This run uses the ASAP7 PDK with modified .lib files. The gates' delay, capacitance and power values were changed, so the results differ from those of the original ASAP7. The other PDK files (.lef, .gds, wire RC) are unchanged.

**src/rtl/aes_sub_bytes_seq.sv**
```systemverilog
// aes_sub_bytes_seq: sequential AES SubBytes, streams 16 state bytes through N_SBOX external S-box lanes
// Ports:
//   clk, rst_n           clock, asynchronous active-low reset
//   in_valid/in_ready    input handshake; in_data is the 128-bit state (byte 0 in bits [127:120])
//   sbox_a/sbox_b        lane j drives/returns bits [8j+7:8j] of the external combinational S-boxes
//   out_valid/out_ready  output handshake; out_data is the substituted state, same byte order
//   busy                 high while bytes are being substituted
module aes_sub_bytes_seq #(
  parameter int N_SBOX = 1
) (
  input  logic                clk,
  input  logic                rst_n,
  input  logic                in_valid,
  output logic                in_ready,
  input  logic [127:0]        in_data,
  output logic [8*N_SBOX-1:0] sbox_a,
  input  logic [8*N_SBOX-1:0] sbox_b,
  output logic                out_valid,
  input  logic                out_ready,
  output logic [127:0]        out_data,
  output logic                busy
);
  localparam int S = 16 / N_SBOX;
  localparam int CW = S > 1 ? $clog2(S) : 1;
  // top N_SBOX bytes set; shifted down to select the bytes written in the current step
  localparam logic [127:0] TOP = ~({128{1'b1}} >> (8 * N_SBOX));
  if (N_SBOX != 1 && N_SBOX != 2 && N_SBOX != 4 && N_SBOX != 8 && N_SBOX != 16) begin : g_bad
    $error("aes_sub_bytes_seq: N_SBOX must be 1, 2, 4, 8 or 16");
  end
  typedef enum logic [1:0] {IDLE, BUSY, DONE} state_t;
  state_t r_state, w_next;
  logic [CW-1:0] r_cnt;
  logic [127:0] r_in, r_out, w_win, w_lanes;
  logic [7:0] w_sh;
  logic w_last;
  // bit offset of the first byte handled in this step; the current window sits at the top of w_win
  assign w_sh = 8'(r_cnt) * 8'(8 * N_SBOX);
  assign w_win = r_in << w_sh;
  assign w_last = r_cnt == CW'(S - 1);
  assign out_data = r_out;
  always_comb begin
    w_next = (r_state == IDLE && in_valid) ? BUSY :
             (r_state == BUSY && w_last)   ? DONE :
             (r_state == DONE && out_ready) ? IDLE : r_state;
    in_ready = r_state == IDLE;
    out_valid = r_state == DONE;
    busy = r_state == BUSY;
    sbox_a = '0;
    w_lanes = '0;
    for (int j = 0; j < N_SBOX; j++) begin
      sbox_a[8*j +: 8] = (r_state == BUSY) ? w_win[127-8*j -: 8] : 8'h00;
      w_lanes[127-8*j -: 8] = sbox_b[8*j +: 8];
    end
  end
  always_ff @(posedge clk or negedge rst_n)
    if (!rst_n) r_state <= IDLE;
    else r_state <= w_next;
  always_ff @(posedge clk or negedge rst_n)
    if (!rst_n) begin
      r_cnt <= '0;
      r_in <= '0;
      r_out <= '0;
    end else begin
      if (r_state == IDLE && in_valid) begin
        r_in <= in_data;
        r_cnt <= '0;
      end
      if (r_state == BUSY) begin
        r_cnt <= w_last ? '0 : r_cnt + CW'(1);
        r_out <= (r_out & ~(TOP >> w_sh)) | (w_lanes >> w_sh);
      end
    end
endmodule

```
**config.mk**
```make
export PLATFORM = asap7
export DESIGN_NAME = aes_sub_bytes_seq
export DESIGN_NICKNAME = d
export VERILOG_FILES = /design/src/rtl/aes_sub_bytes_seq.sv
export SDC_FILE = /design/constraint.sdc
export NUM_CORES = 1
export LEC_CHECK = 0
export ABC_AREA = 1
export BUFFER_PORTS_ARGS = -buffer_cell BUFx2_ASAP7_75t_R
export CORE_UTILIZATION = 61
export CORNER = TC
export CTS_CLUSTER_DIAMETER = 50
export DETAILED_ROUTE_END_ITERATION = 7
export GPL_TIMING_DRIVEN = 1
export PLACE_DENSITY = 0.95
export SYNTH_ARGS = -nofsm -noshare
export SYNTH_HDL_FRONTEND = slang
export SYNTH_SLANG_ARGS = --single-unit
export TC_NLDM_LIB_FILES = /design/modified/asap7sc7p5t_AO_RVT_TT_nldm_211120.lib /design/modified/asap7sc7p5t_INVBUF_RVT_TT_nldm_220122.lib /design/modified/asap7sc7p5t_OA_RVT_TT_nldm_211120.lib /design/modified/asap7sc7p5t_SIMPLE_RVT_TT_nldm_211120.lib /design/modified/asap7sc7p5t_SEQ_RVT_TT_nldm_220123.lib
```
**constraint.sdc**
```tcl
# times in ps, capacitances in fF
create_clock -name clk -period 540 [get_ports clk]
set_input_delay 135 -clock clk [delete_from_list [all_inputs] [get_ports clk]]
set_output_delay 135 -clock clk [all_outputs]
set_load 0.5 [all_outputs]
```
**asap7_excerpts/config.mk**
```make
# From asap7/config.mk (excerpt)
# A value set with ?= is a default, which the design's own settings replace.
export DONT_USE_CELLS          = *x1p*_ASAP7* *xp*_ASAP7*
export DONT_USE_CELLS          += SDF* ICG*
export IO_PLACER_H             ?= M4
export IO_PLACER_V             ?= M5
export MIN_ROUTING_LAYER       ?= M2
export MIN_CLK_ROUTING_LAYER   ?= M4
export MAX_ROUTING_LAYER       ?= M7
```
**asap7_excerpts/tech.lef**
```lef
# From asap7/lef/asap7_tech_1x_201209.lef (excerpt)
LAYER M2
  TYPE ROUTING ;
  DIRECTION HORIZONTAL ;
  WIDTH 0.018 ;
  PITCH 0.045 0.036 ;
END M2
LAYER M3
  TYPE ROUTING ;
  DIRECTION VERTICAL ;
  PITCH 0.036 ;
  WIDTH 0.018 ;
END M3
LAYER M4
  TYPE ROUTING ;
  DIRECTION HORIZONTAL ;
  PITCH 0.048 ;
  WIDTH 0.024 ;
END M4
LAYER M5
  TYPE ROUTING ;
  DIRECTION VERTICAL ;
  PITCH 0.048 ;
  WIDTH 0.024 ;
END M5
LAYER M6
  TYPE ROUTING ;
  DIRECTION HORIZONTAL ;
  PITCH 0.064 ;
  WIDTH 0.032 ;
END M6
LAYER M7
  TYPE ROUTING ;
  DIRECTION VERTICAL ;
  PITCH 0.064 ;
  WIDTH 0.032 ;
  TYPE ROUTING ;
  DIRECTION VERTICAL ;
END M7
# From asap7/lef/asap7sc7p5t_28_R_1x_220121a.lef (excerpt)
SITE asap7sc7p5t
  CLASS CORE ;
  SIZE 0.054 BY 0.270 ;
END asap7sc7p5t
```
**asap7_excerpts/setRC.tcl**
```tcl
# From asap7/setRC.tcl (excerpt)
# kohm/um and fF/um, for estimates until the routed wires are extracted.
set_layer_rc -layer M2 -resistance 4.62311E-02 -capacitance 1.84542E-01
set_layer_rc -layer M3 -resistance 3.63251E-02 -capacitance 1.53955E-01
set_layer_rc -layer M4 -resistance 2.03083E-02 -capacitance 1.89434E-01
set_layer_rc -layer M5 -resistance 1.93005E-02 -capacitance 1.71593E-01
set_layer_rc -layer M6 -resistance 1.18619E-02 -capacitance 1.76146E-01
set_layer_rc -layer M7 -resistance 1.25311E-02 -capacitance 1.47030E-01
set_wire_rc -signal -resistance 3.23151E-02 -capacitance 1.73323E-01
set_wire_rc -clock -resistance 5.13971E-02 -capacitance 1.44549E-01
```
**asap7_excerpts/modified/cells.lib**
```liberty
/* Modified .lib (not the original ASAP7 values) */
/* An excerpt, not the whole library; the values are the modified ones that the flow read. Cells:
   for some kinds of gate, the type with the most total area after synthesis (run 1). It also covers
   part of the worst setup path after synthesis (run 1). Delay tables are given for some arcs of
   that path, cut to the rows and columns near its slews and loads. The other tables are samples,
   cut to their first index points. All files have the units and conditions of the first. Everything
   else is left out. */
/* /design/modified/asap7sc7p5t_AO_RVT_TT_nldm_211120.lib (modified) */
library (asap7sc7p5t_AO_RVT_TT_nldm_211120) {
  delay_model : table_lookup;
  capacitive_load_unit (1,ff);
  leakage_power_unit : "1pW";
  time_unit : "1ps";
  voltage_unit : "1V";
  nom_voltage : 0.7;
  lu_table_template (delay_template_7x7_x1) {
    variable_1 : input_net_transition;
    variable_2 : total_output_net_capacitance;
  }
  cell (AO21x1_ASAP7_75t_R) {
    area : 0.08748;
    leakage_power () {
      value : 120.12;
    }
    pin (Y) {
      direction : output;
      function : "(A1 * A2) + (B)";
      max_capacitance : 46.08;
      timing () {
        related_pin : "A1";
        timing_sense : positive_unate;
        timing_type : combinational;
        cell_rise (delay_template_7x7_x1) {
          index_1 ("5, 10, 20");
          index_2 ("0.72, 1.44, 2.88");
          values ( \
            "25.411, 30.3986, 39.4614", \
            "27.0995, 32.0846, 41.1392", \
            "30.2011, 35.1915, 44.2644" \
          );
        }
      }
    }
    pin (A1) {
      direction : input;
      capacitance : 0.489302;
    }
    pin (A2) {
      direction : input;
      capacitance : 0.501618;
    }
    pin (B) {
      direction : input;
      capacitance : 0.502249;
    }
  }
}
/* /design/modified/asap7sc7p5t_INVBUF_RVT_TT_nldm_220122.lib (modified) */
library (asap7sc7p5t_INVBUF_RVT_TT_nldm_211120) {
  lu_table_template (delay_template_7x7_x1) {
    variable_1 : input_net_transition;
    variable_2 : total_output_net_capacitance;
  }
  cell (BUFx2_ASAP7_75t_R) {
    area : 0.0729;
    leakage_power () {
      value : 221.01;
    }
    pin (Y) {
      direction : output;
      function : "A";
      max_capacitance : 92.16;
    }
    pin (A) {
      direction : input;
      capacitance : 0.454137;
    }
  }
  cell (BUFx6f_ASAP7_75t_R) {
    area : 0.1458;
    pin (Y) {
      direction : output;
      function : "A";
      max_capacitance : 184.32;
      timing () {
        related_pin : "A";
        timing_sense : positive_unate;
        timing_type : combinational;
        cell_fall (delay_template_7x7_x1) {
          index_1 ("20, 40");
          index_2 ("5.76, 11.52, 23.04");
          values ( \
            "32.4009, 37.6004, 46.854", \
            "40.8512, 46.2314, 55.5609" \
          );
        }
      }
    }
    pin (A) {
      direction : input;
      capacitance : 1.02244;
    }
  }
  cell (INVx1_ASAP7_75t_R) {
    area : 0.04374;
    leakage_power () {
      value : 67.5296;
    }
    pin (Y) {
      direction : output;
      function : "!A";
      max_capacitance : 46.08;
      timing () {
        related_pin : "A";
        timing_sense : negative_unate;
        timing_type : combinational;
        cell_rise (delay_template_7x7_x1) {
          index_1 ("5, 10, 20");
          index_2 ("0.72, 1.44");
          values ( \
            "6.69994, 9.54601", \
            "8.43838, 11.2674", \
            "11.2454, 14.8105" \
          );
        }
      }
    }
    pin (A) {
      direction : input;
      capacitance : 0.489743;
    }
  }
}
/* /design/modified/asap7sc7p5t_OA_RVT_TT_nldm_211120.lib (modified) */
library (asap7sc7p5t_OA_RVT_TT_nldm_211120) {
  lu_table_template (delay_template_7x7_x1) {
    variable_1 : input_net_transition;
    variable_2 : total_output_net_capacitance;
  }
  power_lut_template (power_template_7x7_x1) {
    variable_1 : input_transition_time;
    variable_2 : total_output_net_capacitance;
  }
  cell (OAI21x1_ASAP7_75t_R) {
    area : 0.11664;
    pin (Y) {
      direction : output;
      function : "(!A1 * !A2) + (!B)";
      max_capacitance : 46.08;
      timing () {
        related_pin : "A2";
        timing_sense : negative_unate;
        timing_type : combinational;
        cell_fall (delay_template_7x7_x1) {
          index_1 ("10, 20");
          index_2 ("0.72, 1.44");
          values ( \
            "8.96737, 11.0327", \
            "10.8967, 13.2281" \
          );
        }
      }
    }
    pin (A1) {
      direction : input;
      capacitance : 1.02341;
    }
    pin (A2) {
      direction : input;
      capacitance : 0.876297;
    }
    pin (B) {
      direction : input;
      capacitance : 1.15063;
    }
  }
  cell (OAI22x1_ASAP7_75t_R) {
    area : 0.1458;
    leakage_power () {
      value : 297.345;
    }
    pin (Y) {
      direction : output;
      function : "(!A1 * !A2) + (!B1 * !B2)";
      max_capacitance : 46.08;
      internal_power () {
        related_pin : "B2";
        when : "(!A1 * A2 * !B1)";
        rise_power (power_template_7x7_x1) {
          index_1 ("5, 10, 20");
          index_2 ("0.72, 1.44");
          values ( \
            "0.336934, 0.33767", \
            "0.331601, 0.331729", \
            "0.327107, 0.328883" \
          );
        }
      }
    }
    pin (A1) {
      direction : input;
      capacitance : 0.984648;
    }
    pin (A2) {
      direction : input;
      capacitance : 1.11154;
    }
    pin (B1) {
      direction : input;
      capacitance : 0.900448;
    }
    pin (B2) {
      direction : input;
      capacitance : 1.03205;
    }
  }
}
/* /design/modified/asap7sc7p5t_SIMPLE_RVT_TT_nldm_211120.lib (modified) */
library (asap7sc7p5t_SIMPLE_RVT_TT_nldm_211120) {
  lu_table_template (delay_template_7x7_x1) {
    variable_1 : input_net_transition;
    variable_2 : total_output_net_capacitance;
  }
  power_lut_template (power_template_7x7_x1) {
    variable_1 : input_transition_time;
    variable_2 : total_output_net_capacitance;
  }
  cell (AND3x1_ASAP7_75t_R) {
    area : 0.08748;
    leakage_power () {
      value : 88.6688;
    }
    pin (Y) {
      direction : output;
      function : "(A * B * C)";
      max_capacitance : 46.08;
      timing () {
        related_pin : "A";
        timing_sense : positive_unate;
        timing_type : combinational;
        cell_rise (delay_template_7x7_x1) {
          index_1 ("5, 10");
          index_2 ("0.72, 1.44");
          values ( \
            "29.7884, 34.9324", \
            "31.5506, 36.759" \
          );
        }
      }
    }
    pin (A) {
      direction : input;
      capacitance : 0.471804;
    }
    pin (B) {
      direction : input;
      capacitance : 0.442412;
    }
    pin (C) {
      direction : input;
      capacitance : 0.441832;
    }
  }
  cell (NAND3x1_ASAP7_75t_R) {
    area : 0.16038;
    leakage_power () {
      value : 102.948;
    }
    pin (Y) {
      direction : output;
      function : "(!A) + (!B) + (!C)";
      max_capacitance : 46.08;
      timing () {
        related_pin : "A";
        timing_sense : negative_unate;
        timing_type : combinational;
        cell_fall (delay_template_7x7_x1) {
          index_1 ("40, 80, 160");
          index_2 ("0.72, 1.44, 2.88");
          values ( \
            "11.9002, 15.3376, 20.7811", \
            "14.3636, 18.9463, 26.4092", \
            "16.4324, 22.808, 32.9374" \
          );
        }
      }
      internal_power () {
        related_pin : "C";
        rise_power (power_template_7x7_x1) {
          index_1 ("5, 10, 20");
          index_2 ("0.72, 1.44");
          values ( \
            "0.343302, 0.343268", \
            "0.336808, 0.338428", \
            "0.333176, 0.331568" \
          );
        }
      }
    }
    pin (A) {
      direction : input;
      capacitance : 1.07367;
    }
    pin (B) {
      direction : input;
      capacitance : 1.04607;
    }
    pin (C) {
      direction : input;
      capacitance : 1.00264;
    }
  }
  cell (NOR2x1_ASAP7_75t_R) {
    area : 0.08748;
    leakage_power () {
      value : 86.9866;
    }
    pin (Y) {
      direction : output;
      function : "(!A * !B)";
      max_capacitance : 46.08;
      timing () {
        related_pin : "B";
        timing_sense : negative_unate;
        timing_type : combinational;
        cell_fall (delay_template_7x7_x1) {
          index_1 ("10, 20");
          index_2 ("0.72, 1.44");
          values ( \
            "11.1449, 14.1963", \
            "14.369, 18.2459" \
          );
        }
      }
    }
    pin (A) {
      direction : input;
      capacitance : 0.821115;
    }
    pin (B) {
      direction : input;
      capacitance : 0.834088;
    }
  }
  cell (OR3x1_ASAP7_75t_R) {
    area : 0.08748;
    leakage_power () {
      value : 128.422;
    }
    pin (Y) {
      direction : output;
      function : "(A) + (B) + (C)";
      max_capacitance : 46.08;
      timing () {
        related_pin : "A";
        timing_sense : positive_unate;
        timing_type : combinational;
        cell_rise (delay_template_7x7_x1) {
          index_1 ("5, 10");
          index_2 ("0.72, 1.44");
          values ( \
            "17.6953, 21.7654", \
            "19.9239, 23.9864" \
          );
        }
      }
    }
    pin (A) {
      direction : input;
      capacitance : 0.579679;
    }
    pin (B) {
      direction : input;
      capacitance : 0.542001;
    }
    pin (C) {
      direction : input;
      capacitance : 0.542281;
    }
  }
  cell (TIEHIx1_ASAP7_75t_R) {
    area : 0.04374;
    leakage_power () {
      value : 0.982053;
    }
    pin (H) {
      direction : output;
      function : "1";
    }
  }
  cell (XOR2x2_ASAP7_75t_R) {
    area : 0.16038;
    leakage_power () {
      value : 248.867;
    }
    pin (Y) {
      direction : output;
      function : "(A * !B) + (!A * B)";
      max_capacitance : 92.16;
      timing () {
        related_pin : "A";
        timing_sense : positive_unate;
        timing_type : combinational;
        when : "!B";
        cell_rise (delay_template_7x7_x1) {
          index_1 ("5, 10, 20");
          index_2 ("1.44, 2.88, 5.76");
          values ( \
            "28.6687, 33.5308, 41.8636", \
            "30.17, 35.0287, 43.3614", \
            "32.9537, 37.7898, 46.0934" \
          );
        }
      }
    }
    pin (A) {
      direction : input;
      capacitance : 0.718253;
    }
    pin (B) {
      direction : input;
      capacitance : 0.758184;
    }
  }
}
/* /design/modified/asap7sc7p5t_SEQ_RVT_TT_nldm_220123.lib (modified) */
library (asap7sc7p5t_SEQ_RVT_TT_nldm_220123) {
  lu_table_template (delay_template_7x7) {
    variable_1 : input_net_transition;
    variable_2 : total_output_net_capacitance;
  }
  power_lut_template (passive_power_template_7x1) {
    variable_1 : input_transition_time;
  }
  cell (DFFASRHQNx1_ASAP7_75t_R) {
    area : 0.37908;
    leakage_power () {
      value : 418.405;
    }
    pin (QN) {
      direction : output;
      function : "IQN";
      max_capacitance : 46.08;
      timing () {
        related_pin : "CLK";
        timing_sense : non_unate;
        timing_type : rising_edge;
        cell_fall (delay_template_7x7) {
          index_1 ("5, 10, 20");
          index_2 ("0.72, 1.44, 2.88, 5.76");
          values ( \
            "55.4553, 61.621, 71.2491, 85.484", \
            "57.2695, 63.4494, 73.0821, 87.317", \
            "60.8283, 67.0099, 76.6446, 90.882" \
          );
        }
      }
    }
    pin (CLK) {
      direction : input;
      capacitance : 0.476786;
      internal_power () {
        when : "(!D * !RESETN * !SETN * !QN)";
        rise_power (passive_power_template_7x1) {
          index_1 ("5, 10, 20");
          values ( \
            "0.320417, 0.31693, 0.311074" \
          );
        }
      }
    }
    pin (D) {
      direction : input;
      capacitance : 0.578529;
    }
    pin (RESETN) {
      direction : input;
      capacitance : 0.761984;
    }
    pin (SETN) {
      direction : input;
      capacitance : 1.11183;
    }
    ff (IQN,IQNN) {
      clear : "!SETN";
      clocked_on : "CLK";
      next_state : "!D";
      preset : "!RESETN";
    }
  }
}
```
(results with the modified .lib)
# Cells and area after synthesis (run 1), for the excerpt's cell types
# synth_cell_usage
cell_type	n	area_um2
DFFASRHQNx1	262	99.319
OAI22x1	129	18.808
NAND3x1	84	13.472
INVx1	221	9.667
AND3x1	84	7.348
AO21x1	75	6.561
OAI21x1	51	5.949
BUFx2	63	4.593
OR3x1	48	4.199
NOR2x1	25	2.187
BUFx6f	7	1.021
XOR2x2	2	0.321
TIEHIx1	1	0.044
types not in the excerpt (12)	229	21.462
all cells	1281	194.949

# Cell delays on the worst setup path before layout (run 1)
# OpenSTA, ideal clock, no wires.
# synth_launch
path_kind	flip-flop to output port
launch_clock_arrival_ps	0.0
# synth_arcs
cell_type	arc	edges	in_slew_ps	load_cap_fF	cell_delay_ps
DFFASRHQNx1	CLK to QN	rise to fall	0.0	2.61	67.6
BUFx6f	A to Y	fall to fall	38.4	7.70	42.0
INVx2	A to Y	fall to rise	19.8	6.08	20.7
BUFx3	A to Y	rise to rise	28.9	10.67	49.7
NAND3x1	A to Y	rise to fall	48.8	0.95	13.6
NAND3x1	C to Y	fall to rise	17.6	0.83	17.5
NOR2x1	B to Y	rise to fall	19.4	0.82	14.7
NOR2x1	A to Y	fall to rise	16.8	0.88	16.5
OAI21x1	A2 to Y	rise to fall	17.2	0.49	9.6
INVx1	A to Y	fall to rise	18.2	0.50	9.7
# synth_capture
arrival_time_ps	261.6
t_required_ps	405.0
setup_slack_ps	143.4

(results with the modified .lib)
==> results of run 1 <==
-- logic make-up (layout without fill, tap and decap cells) --
| group | Yosys count | count (layout) | synth area share |
|---|---|---|---|
| AO/OA/AOI/OAI | 330 | 330 | 0.200 |
| XOR/XNOR | 2 | 2 | 0.00165 |
| buffers and inverters | 330 | 612 | 0.0955 |
| flip-flops | 262 | 262 | 0.509 |
| other | 1 | 262 | 0.000224 |
| AND/OR/NAND/NOR | 356 | 357 | 0.193 |
-- layer usage --
layer / wire length (um) / up-vias / part of all wire
M1: - / 4991 / -
M3: 2360 / 1528 / 0.50
M7: 0 / - / 0
M6: 0 / 0 / 0
M5: 271 / 0 / 0.057
M2: 1340 / 7655 / 0.28
M4: 760 / 236 / 0.16
-- synth_stat cells, drive strengths merged --
cell	instances
AO21	75
TIEHI	1
NAND2	109
NAND3	84
OAI21	51
AO22	1
BUF	100
XOR2	2
AND2	2
DFFASRHQN	262
AND3	85
OA21	74
NOR2	28
INV	230
OR3	48
OAI22	129
-- path summary, 6_finish.rpt --
path                                     end  depth (start not counted)
worst max-delay path               sbox_a[0]                          9
worst min-delay path            out_data[36]                          1
worst max register to register  out_data[74]                          8
worst min register to register  out_data[30]                          1
max in group asynchronous       out_data[51]                          2
min in group clk                    r_in[83]                          2
-- through the flow --
stage	instance area [sq um]	power, mW	hold WS (ps)	utilization
finish	236	3.37	6.58	0.753
global route	236	3.47	3.87	0.753
CTS	235	3.34	14.8	0.751
floorplan	206	2.46	55.4	-
global placement	225	2.78	56.8	0.718
detailed placement	225	2.82	57.0	0.718
-- worst max-delay path: stages (launching register included) --
cell and delay, ps:
DFFASRHQNx1 65, BUFx3 41, BUFx10 48, NAND3x1 31, NAND3x1 13, NOR2x1 17
NOR2x1 21, OAI21x1 16, INVx1 11, BUFx3 27
-- layout make-up --
cell class	count	area, sq um
flip-flops and latches	262	99.3
tie cells	262	11.5
clock inverters	25	1.44
fillers	1341	77.2
clock buffers	36	5.93
well taps	130	3.79
multi-input cells	689	77.5
repair buffers	321	25.7
inverters	230	10.4
-- state kept, by name (all words and copies together), names as in the netlist --
signal	flops
r_cnt	4
r_in	128
r_state	2
out_data	128
-- power by group through the flow --
stage,Sequential (mW),Clock [mW],Combinational [mW]
floorplan,1.40,0,1.06
global placement,1.44,0,1.34
detailed placement,1.45,0,1.37
CTS,1.43,0.463,1.44
global route,1.44,0.484,1.54
finish,1.43,0.465,1.47
-- timing repair --
action	4_1_cts	5_1_grt
endpoints found under the setup margin	8	8
endpoints found under the hold margin	0	0
gates cloned	4	1
pin swaps	17	5
setup buffers	14	2
resized for setup	35	9
==> impl_metrics.toml, run 1 <==
[status]
status = "finished with violations"
violations = "negative setup slack"

[detailed_routing]
detail_route.wl_per_cell_um = 2.42
via_per_inst = 7.37
drt_iter0_drc = 587
routed_wl_um = 4730
ant_nets = 0
via_count = 14400
dr.pass1.iters = 4
drcViolationCount = 0

[clocking]
h-tree-depth = 2
clk_pin_slew_worst_paths_ps = 22
cts_hold_buffers = 0
clockRootBuffer = "BUFx4"
cts_sinks = 262
clk_latency_ps = 136
cts_buffers = 36
cts_tree = "built"
cts.path.max_buffers = 3

[worst_setup_path]
r2r-start = "r_cnt[1]"
path_max_fanout = 25
worstSetupEndpointType = "primary output"
crit_start = "r_cnt[0]"
r2r_slack_ps = 125
cp.required_ps = 405
arrival_ps = 439
worst_setup_path_start_kind = "flip-flop"
crit_type = "reg -> out"

[synth]
synth-seq-area-share = 0.509
syn_inst = 1281
synth_largest_area_cell = "DFFASRHQNx1"
netlist.area_leader.share = 0.509
yosysWarnings = 1
syn_avg_cell_area_sq_um = 0.152
yosys-top-cells-area = "DFFASRHQNx1 (51%), OAI22x1 (9.6%), NAND3x1 (6.9%), INVx1 (5.0%), NAND2x1 (4.8%)"
netlist-cell-type-count = 25
yosys_register_bits = 262
netlist_area_sq_um = 195

[pwr]
p_leak_nw = 208
powerDensity_nw_per_um2 = 14300
p_sw_frac = 0.364
seqPwrFrac = 0.425
vdd_ir_drop_max_uv = 4840
p_sw_mw = 1.23
clkPwrFrac = 0.138
p_int_mw = 2.14
p_comb_frac = 0.437

[floorplanning]
rows = 65
core_area_sq_um = 313
die_w_um = 19.9
start_util = 0.623
ios = 279
die_h_um = 19.9
die_area_sq_um = 395

[cells_and_area]
area_delta_synth_final_pct = 20.8
final_cell_mix = "BUFx2 (272), DFFASRHQNx1 (262), TIEHIx1 (262)"
final_common_cell = "BUFx2"
layout-drive-gt1-share = 0.260
instances_no_fill = 1955
antenna_cells = 0
fin_nets = 1942

[placed_design]
io_buffers = 278
dp.final_hpwl_um = 3350
pre_cts_ws_ps = 51.8
globalplace.congestion = 0.584
dp_cells = 1873

[timing]
max_freq_mhz = 1740
final_hold_viol_count = 0
setup-tns-final_ps = -202
finalSetupViolCount = 8
rsz0062_at_grt = "true"
finalCritPeriodShare = 1.06
slew_headroom = 0.137
tightestPinTransition_ps = 276
drv_slew = 0
min_period_ps = 574
finalClockSkew_ps = 11.5
setup_ws_ps = -34.3

[hold_path]
worstHoldPathType = "in -> async"

[grt]
grt.m3_usage = 0.300
grt_usage = 0.145
busiest_layer = "M2"
overflow = 0
grt_max_degree = 96
grt_pass1_vias = 13300
m4_usage = 0.0450
grt_pass1_wl_um = 7240
globalRoutem2Util = 0.320

[flow_run]
max-cap-violations = 0
Power figures use the tool's default switching activity.
==> run 2: changes to the inputs <==
--- a/config.mk
+++ b/config.mk
@@ -5,7 +5,6 @@
 export SDC_FILE = /design/constraint.sdc
 export NUM_CORES = 1
 export LEC_CHECK = 0
-export ABC_AREA = 1
 export BUFFER_PORTS_ARGS = -buffer_cell BUFx2_ASAP7_75t_R
 export CORE_UTILIZATION = 61
 export CORNER = TC
(results with the modified .lib)
==> impl_metrics.toml, run 2 <==
[synth]
synth_largest_area_cell = "DFFASRHQNx1"
netlist_area_sq_um = 182
synthArstFlopShare = 1.00
netlist.area_leader.share = 0.545
yosys-top-cells-count = "DFFASRHQNx1 (262), AO21x1 (253), NOR2x1 (196), INVx1 (143), OA21x2 (71)"
syn_inst = 1238
netlist-cell-type-count = 33
synth-main-ff-cell = "DFFASRHQNx1"
syn_avg_cell_area_sq_um = 0.147
yosys-top-cells-area = "DFFASRHQNx1 (54%), AO21x1 (12%), NOR2x1 (9.4%), OA21x2 (4.0%), INVx1 (3.4%)"
yosys_register_bits = 262
synth_most_common_cell = "DFFASRHQNx1"
synth-seq-area-share = 0.545
yosysWarnings = 1

[clocking]
cts.path.max_buffers = 3
cts_tree = "built"
cts_hold_buffers = 0
h-tree-depth = 2
cts_buffers = 36
cts_sinks = 262
clk_latency_ps = 133
clockRootBuffer = "BUFx4"
clk_pin_slew_worst_paths_ps = 20

[worst_setup_path]
critPathTopFamily = "compound AO/OA/AOI/OAI gates"
worst_setup_path_start_kind = "flip-flop"
crit_top_cell = "AO32x1"
cp.required_ps = 405
worstSetupEndpointType = "primary output"
slowest_delay_ps = 91
path_max_fanout = 8
crit_chain = "BUFx6f > NOR2x1 > AND2x4 > AO32x1 > AOI211x1 > AO32x1 > BUFx2"
arrival_ps = 488
worst-path-buf-inv = 2
slowest_stage = "DFFASRHQNx1"
crit_type = "reg -> out"

[detailed_routing]
dr.pass1.iters = 5
drt_iter0_drc = 520
ant_nets = 0
routed_wl_um = 4400
wirelength_m2_um = 1290
wl_m4_um = 786
highest_layer = "M6"
wl_m3_um = 2130
detail_route.wl_per_cell_um = 2.32
via_count = 13500
drcViolationCount = 0
via_per_inst = 7.09

[floorplanning]
rows = 63
ios = 279
die_w_um = 19.3
start_util = 0.622
core_area_sq_um = 293
die_area_sq_um = 372
die_h_um = 19.3

[placed_design]
globalplace.congestion = 0.594
dp.final_hpwl_um = 3240
io_buffers = 278

[cells_and_area]
final_cell_mix = "BUFx2 (272), DFFASRHQNx1 (262), TIEHIx1 (262)"
fillers = 1226
layout-drive-gt1-share = 0.282
antenna_cells = 0
final_common_cell = "BUFx2"
area_delta_synth_final_pct = 21.2
fin_nets = 1894

[grt]
overflow = 0
grt_pass1_vias = 12100
grt_max_degree = 96
grt_usage = 0.141
grt_pass1_wl_um = 6630

[pwr]
powerDensity_nw_per_um2 = 14300
p_comb_frac = 0.433
p_sw_frac = 0.307
seqPwrFrac = 0.421
p_int_mw = 2.19
total_power_mw = 3.17
clkPwrFrac = 0.146
vdd_ir_drop_max_uv = 5610
p_leak_nw = 190
p_sw_mw = 0.972

[flow_run]
max-cap-violations = 0

[status]
status = "finished with violations"
violations = "negative setup slack"

[timing]
min_period_ps = 623
drv_slew = 0
hold_slack_ps = 21.4
setup_ws_ps = -82.5
finalCritPeriodShare = 1.15
max_freq_mhz = 1610
tightestPinTransition_ps = 231
final_hold_viol_count = 0
finalSetupViolCount = 8
finalClockSkew_ps = 8.88
slew_headroom = 0.277
rsz0062_at_grt = "true"

[hold_path]
worstHoldPathType = "in -> async"
[run 2: changes by cell type after synthesis, sizes merged, moves of 6 or more]
| cell | before | now |
|---|---|---|
| AND3 | 85 | 30 |
| OR3 | 48 | 7 |
| AO21 | 75 | 255 |
| NAND2 | 109 | 69 |
| AND2 | 2 | 37 |
| OAI21 | 51 | 4 |
| NOR2 | 28 | 196 |
| AO32 | 0 | 11 |
| NAND3 | 84 | 0 |
| INV | 230 | 147 |
| OR4 | 0 | 7 |
| OA211 | 0 | 12 |
| OAI22 | 129 | 5 |
| AND4 | 0 | 6 |
[run 2: final timing paths]
kind	cells past startpoint	startpoint	slack (ps)	end
setup / recovery	7	r_cnt[1]	-83	sbox_a[2]
hold / removal	1	rst_n	21	out_data[93]
setup reg to reg	4	r_state[1]	119	r_in[13]
hold reg to reg	2	out_data[19]	69	out_data[19]
max in group asynchronous	2	rst_n	330	r_in[114]
min in group clk	2	in_data[75]	36	r_in[75]
[run 2: worst register-to-register path, stage delays in order, from the launching register on]
cell and delay [ps]:
DFFASRHQNx1 95, AND3x1 145, BUFx6f 90, NOR2x1 42, AO21x1 40
[run 2: stage by stage]
| step | instance area, sq um | setup WS (ps) | setup TNS [ps] | util | cells |
|---|---|---|---|---|---|
| 2_1_floorplan | 194 | 88.5 | 0 | - | 1499 |
| 3_3_place_gp | 212 | 52.5 | 0 | 0.724 | 1835 |
| 3_5_place_dp | 212 | 50.9 | 0 | 0.724 | 1835 |
| 4_1_cts | 221 | -74.2 | -545 | 0.753 | 1899 |
| 5_1_grt | 221 | -95.3 | -718 | 0.754 | 1900 |
| 6_report | 221 | -82.5 | -613 | 0.754 | 1900 |
[run 2: cell families (layout without fill, tap and decap cells)]
family	count (synthesis)	in the layout	synth area share
AOI/OAI and AO/OA	376	376	0.198
buffers and inverters	243	518	0.0822
DFF	262	262	0.545
other	1	262	0.000240
and+or+nand+nor	356	356	0.174
[run 2: power by group through the flow]
| stage | clock network, mW | registers [mW] | logic, mW |
|---|---|---|---|
| finish | 0.462 | 1.33 | 1.37 |
| global placement | 0 | 1.34 | 1.29 |
| detailed placement | 0 | 1.34 | 1.32 |
| CTS | 0.462 | 1.33 | 1.35 |
| global route | 0.481 | 1.34 | 1.43 |
| floorplan | 0 | 1.29 | 1.06 |
[run 2: per-layer routing]
metal	vias to the layer above	track usage
M7	-	0
M5	2	0.0369
M1	4759	-
M4	194	0.0470
M2	7076	0.332
M6	0	0
M3	1446	0.283
[run 2: repair_timing]
item / CTS / global route
gates cloned: 1 / 1
gates resized for setup: 12 / 11
setup buffers: 5 / 0
setup endpoints to repair: 8 / 8
pin swaps: 0 / 5
[run 2: cell type report]
cell class,instances,area [sq um],area share
flip-flops and latches,262,99.3,0.449
multi-input cells,732,68.2,0.309
repair buffers,312,24.4,0.111
tie cells,262,11.5,0.0519
inverters,147,6.59,0.0298
clock buffers,37,6.11,0.0276
well taps,126,3.67,0.0166
clock inverters,21,1.17,0.00528
repair inverters,1,0.0583,0.000264
==> run 3: changes to the inputs <==
--- a/config.mk
+++ b/config.mk
@@ -6,12 +6,12 @@
 export NUM_CORES = 1
 export LEC_CHECK = 0
 export BUFFER_PORTS_ARGS = -buffer_cell BUFx2_ASAP7_75t_R
-export CORE_UTILIZATION = 61
+export CORE_UTILIZATION = 50
 export CORNER = TC
 export CTS_CLUSTER_DIAMETER = 50
 export DETAILED_ROUTE_END_ITERATION = 7
 export GPL_TIMING_DRIVEN = 1
-export PLACE_DENSITY = 0.95
+export PLACE_DENSITY = 0.82
 export SYNTH_ARGS = -nofsm -noshare
 export SYNTH_HDL_FRONTEND = slang
 export SYNTH_SLANG_ARGS = --single-unit
(results with the modified .lib)
==> impl_metrics.toml, run 3 (synthesis results as in run 2) <==
[status]
status = "finished with violations"
violations = "negative setup slack"

[detailed_routing]
via_per_inst = 6.94
wl_m3_um = 2200
drcViolationCount = 0
ant_nets = 0
routed_wl_um = 4480
detail_route.wl_per_cell_um = 2.33
via_count = 13400
drt_iter0_drc = 388
highest_layer = "M5"
wl_m4_um = 658
wirelength_m2_um = 1480
dr.pass1.iters = 4

[cells_and_area]
layout-drive-gt1-share = 0.285
antenna_cells = 0
final_cell_mix = "BUFx2 (275), DFFASRHQNx1 (262), TIEHIx1 (262)"
instances_no_fill = 1926
area_delta_synth_final_pct = 22.0
stdcell_area_sq_um = 222
fillers = 1836
final_common_cell = "BUFx2"
finish.utilization = 0.617
fin_nets = 1899

[clocking]
cts_hold_buffers = 0
cts_buffers = 37
clk_latency_ps = 133
h-tree-depth = 2
cts_sinks = 262
cts.path.max_buffers = 3
cts_tree = "built"
clockRootBuffer = "BUFx4"
clk_pin_slew_worst_paths_ps = 20

[timing]
finalClockSkew_ps = 9.05
drv_slew = 0
slew_headroom = 0.360
max_freq_mhz = 1620
finalSetupViolCount = 8
tightestPinTransition_ps = 205
rsz0062_at_grt = "true"
finalCritPeriodShare = 1.14
setup-tns-final_ps = -562
setup_ws_ps = -76.9
min_period_ps = 617
hold_slack_ps = 13.4
final_hold_viol_count = 0

[grt]
grt_pass1_wl_um = 6790
grt_max_degree = 77
grt_usage = 0.119
grt_pass1_vias = 12200
overflow = 0

[flow_run]
max-cap-violations = 0

[worst_setup_path]
crit_chain = "BUFx3 > BUFx6f > NOR2x1 > AND2x4 > AO32x1 > AOI211x1 > AO32x1 > BUFx2"
cp.required_ps = 405
critPathTopFamily = "compound AO/OA/AOI/OAI gates"
worstSetupEndpointType = "primary output"
slowest_stage = "DFFASRHQNx1"
path_max_fanout = 7
crit_top_cell = "AO32x1"
r2r_cells = 8
worst-path-buf-inv = 3
crit_type = "reg -> out"
arrival_ps = 482
slowest_delay_ps = 69
worst_setup_path_start_kind = "flip-flop"
regToRegEndpoint = "out_data[70]"
r2r_slack_ps = 113
r2r-start = "r_cnt[1]"

[floorplanning]
die_area_sq_um = 445
die_w_um = 21.1
ios = 279
core_area_sq_um = 360
rows = 70
die_h_um = 21.1
start_util = 0.506

[placed_design]
pre_cts_ws_ps = 44.4
dp.final_hpwl_um = 3290
dp_cells = 1849
io_buffers = 278
globalplace.congestion = 0.597
place_area_sq_um = 213

[hold_path]
worstHoldPathType = "in -> async"

[pwr]
powerDensity_nw_per_um2 = 14300
total_power_mw = 3.18
vdd_ir_drop_max_uv = 3480
p_leak_nw = 192
run 3: power by group:
group / total, mW / switching (mW) / internal [mW]
Sequential: 1.33 / 0.196 / 1.13
Clock: 0.490 / 0.211 / 0.279
Combinational: 1.36 / 0.564 / 0.800
Total: 3.18 / 0.971 / 2.21
run 3: worst max path at each step:
stage                            to  slack, ps  cells past startpoint     start
after floorplan           sbox_a[3]         89                      7  r_cnt[1]
after global placement    sbox_a[5]         48                      7  r_cnt[1]
after detailed placement  sbox_a[5]         44                      7  r_cnt[1]
after CTS                 sbox_a[6]        -76                      8  r_cnt[1]
after global routing      sbox_a[6]        -97                      8  r_cnt[1]
final                     sbox_a[2]        -77                      8  r_cnt[1]
run 3: per-layer routing:
layer,track usage,up-vias
M6,0,0
M5,0.0249,0
M2,0.280,7216
M4,0.0382,179
M1,-,4776
M7,0,-
M3,0.242,1188
run 3: what timing repair did:
action	4_1_cts	5_1_grt
pin swaps	3	2
resized for setup	23	0
cloned	5	0
setup endpoints to repair	8	8
setup buffers	6	0
run 3: area by class of cell:
| cell class | instances | area, sq um | area share |
|---|---|---|---|
| Clock buffer | 39 | 6.46 | 0.0290 |
| Clock inverter | 27 | 1.56 | 0.00701 |
| Inverter | 147 | 6.58 | 0.0296 |
| Multi-Input combinational cell | 732 | 68.1 | 0.306 |
| Sequential cell | 262 | 99.3 | 0.447 |
| Tap cell | 140 | 4.08 | 0.0184 |
| Tie cell | 262 | 11.5 | 0.0515 |
| Timing Repair Buffer | 316 | 24.8 | 0.111 |
| Timing Repair inverter | 1 | 0.0583 | 0.000262 |
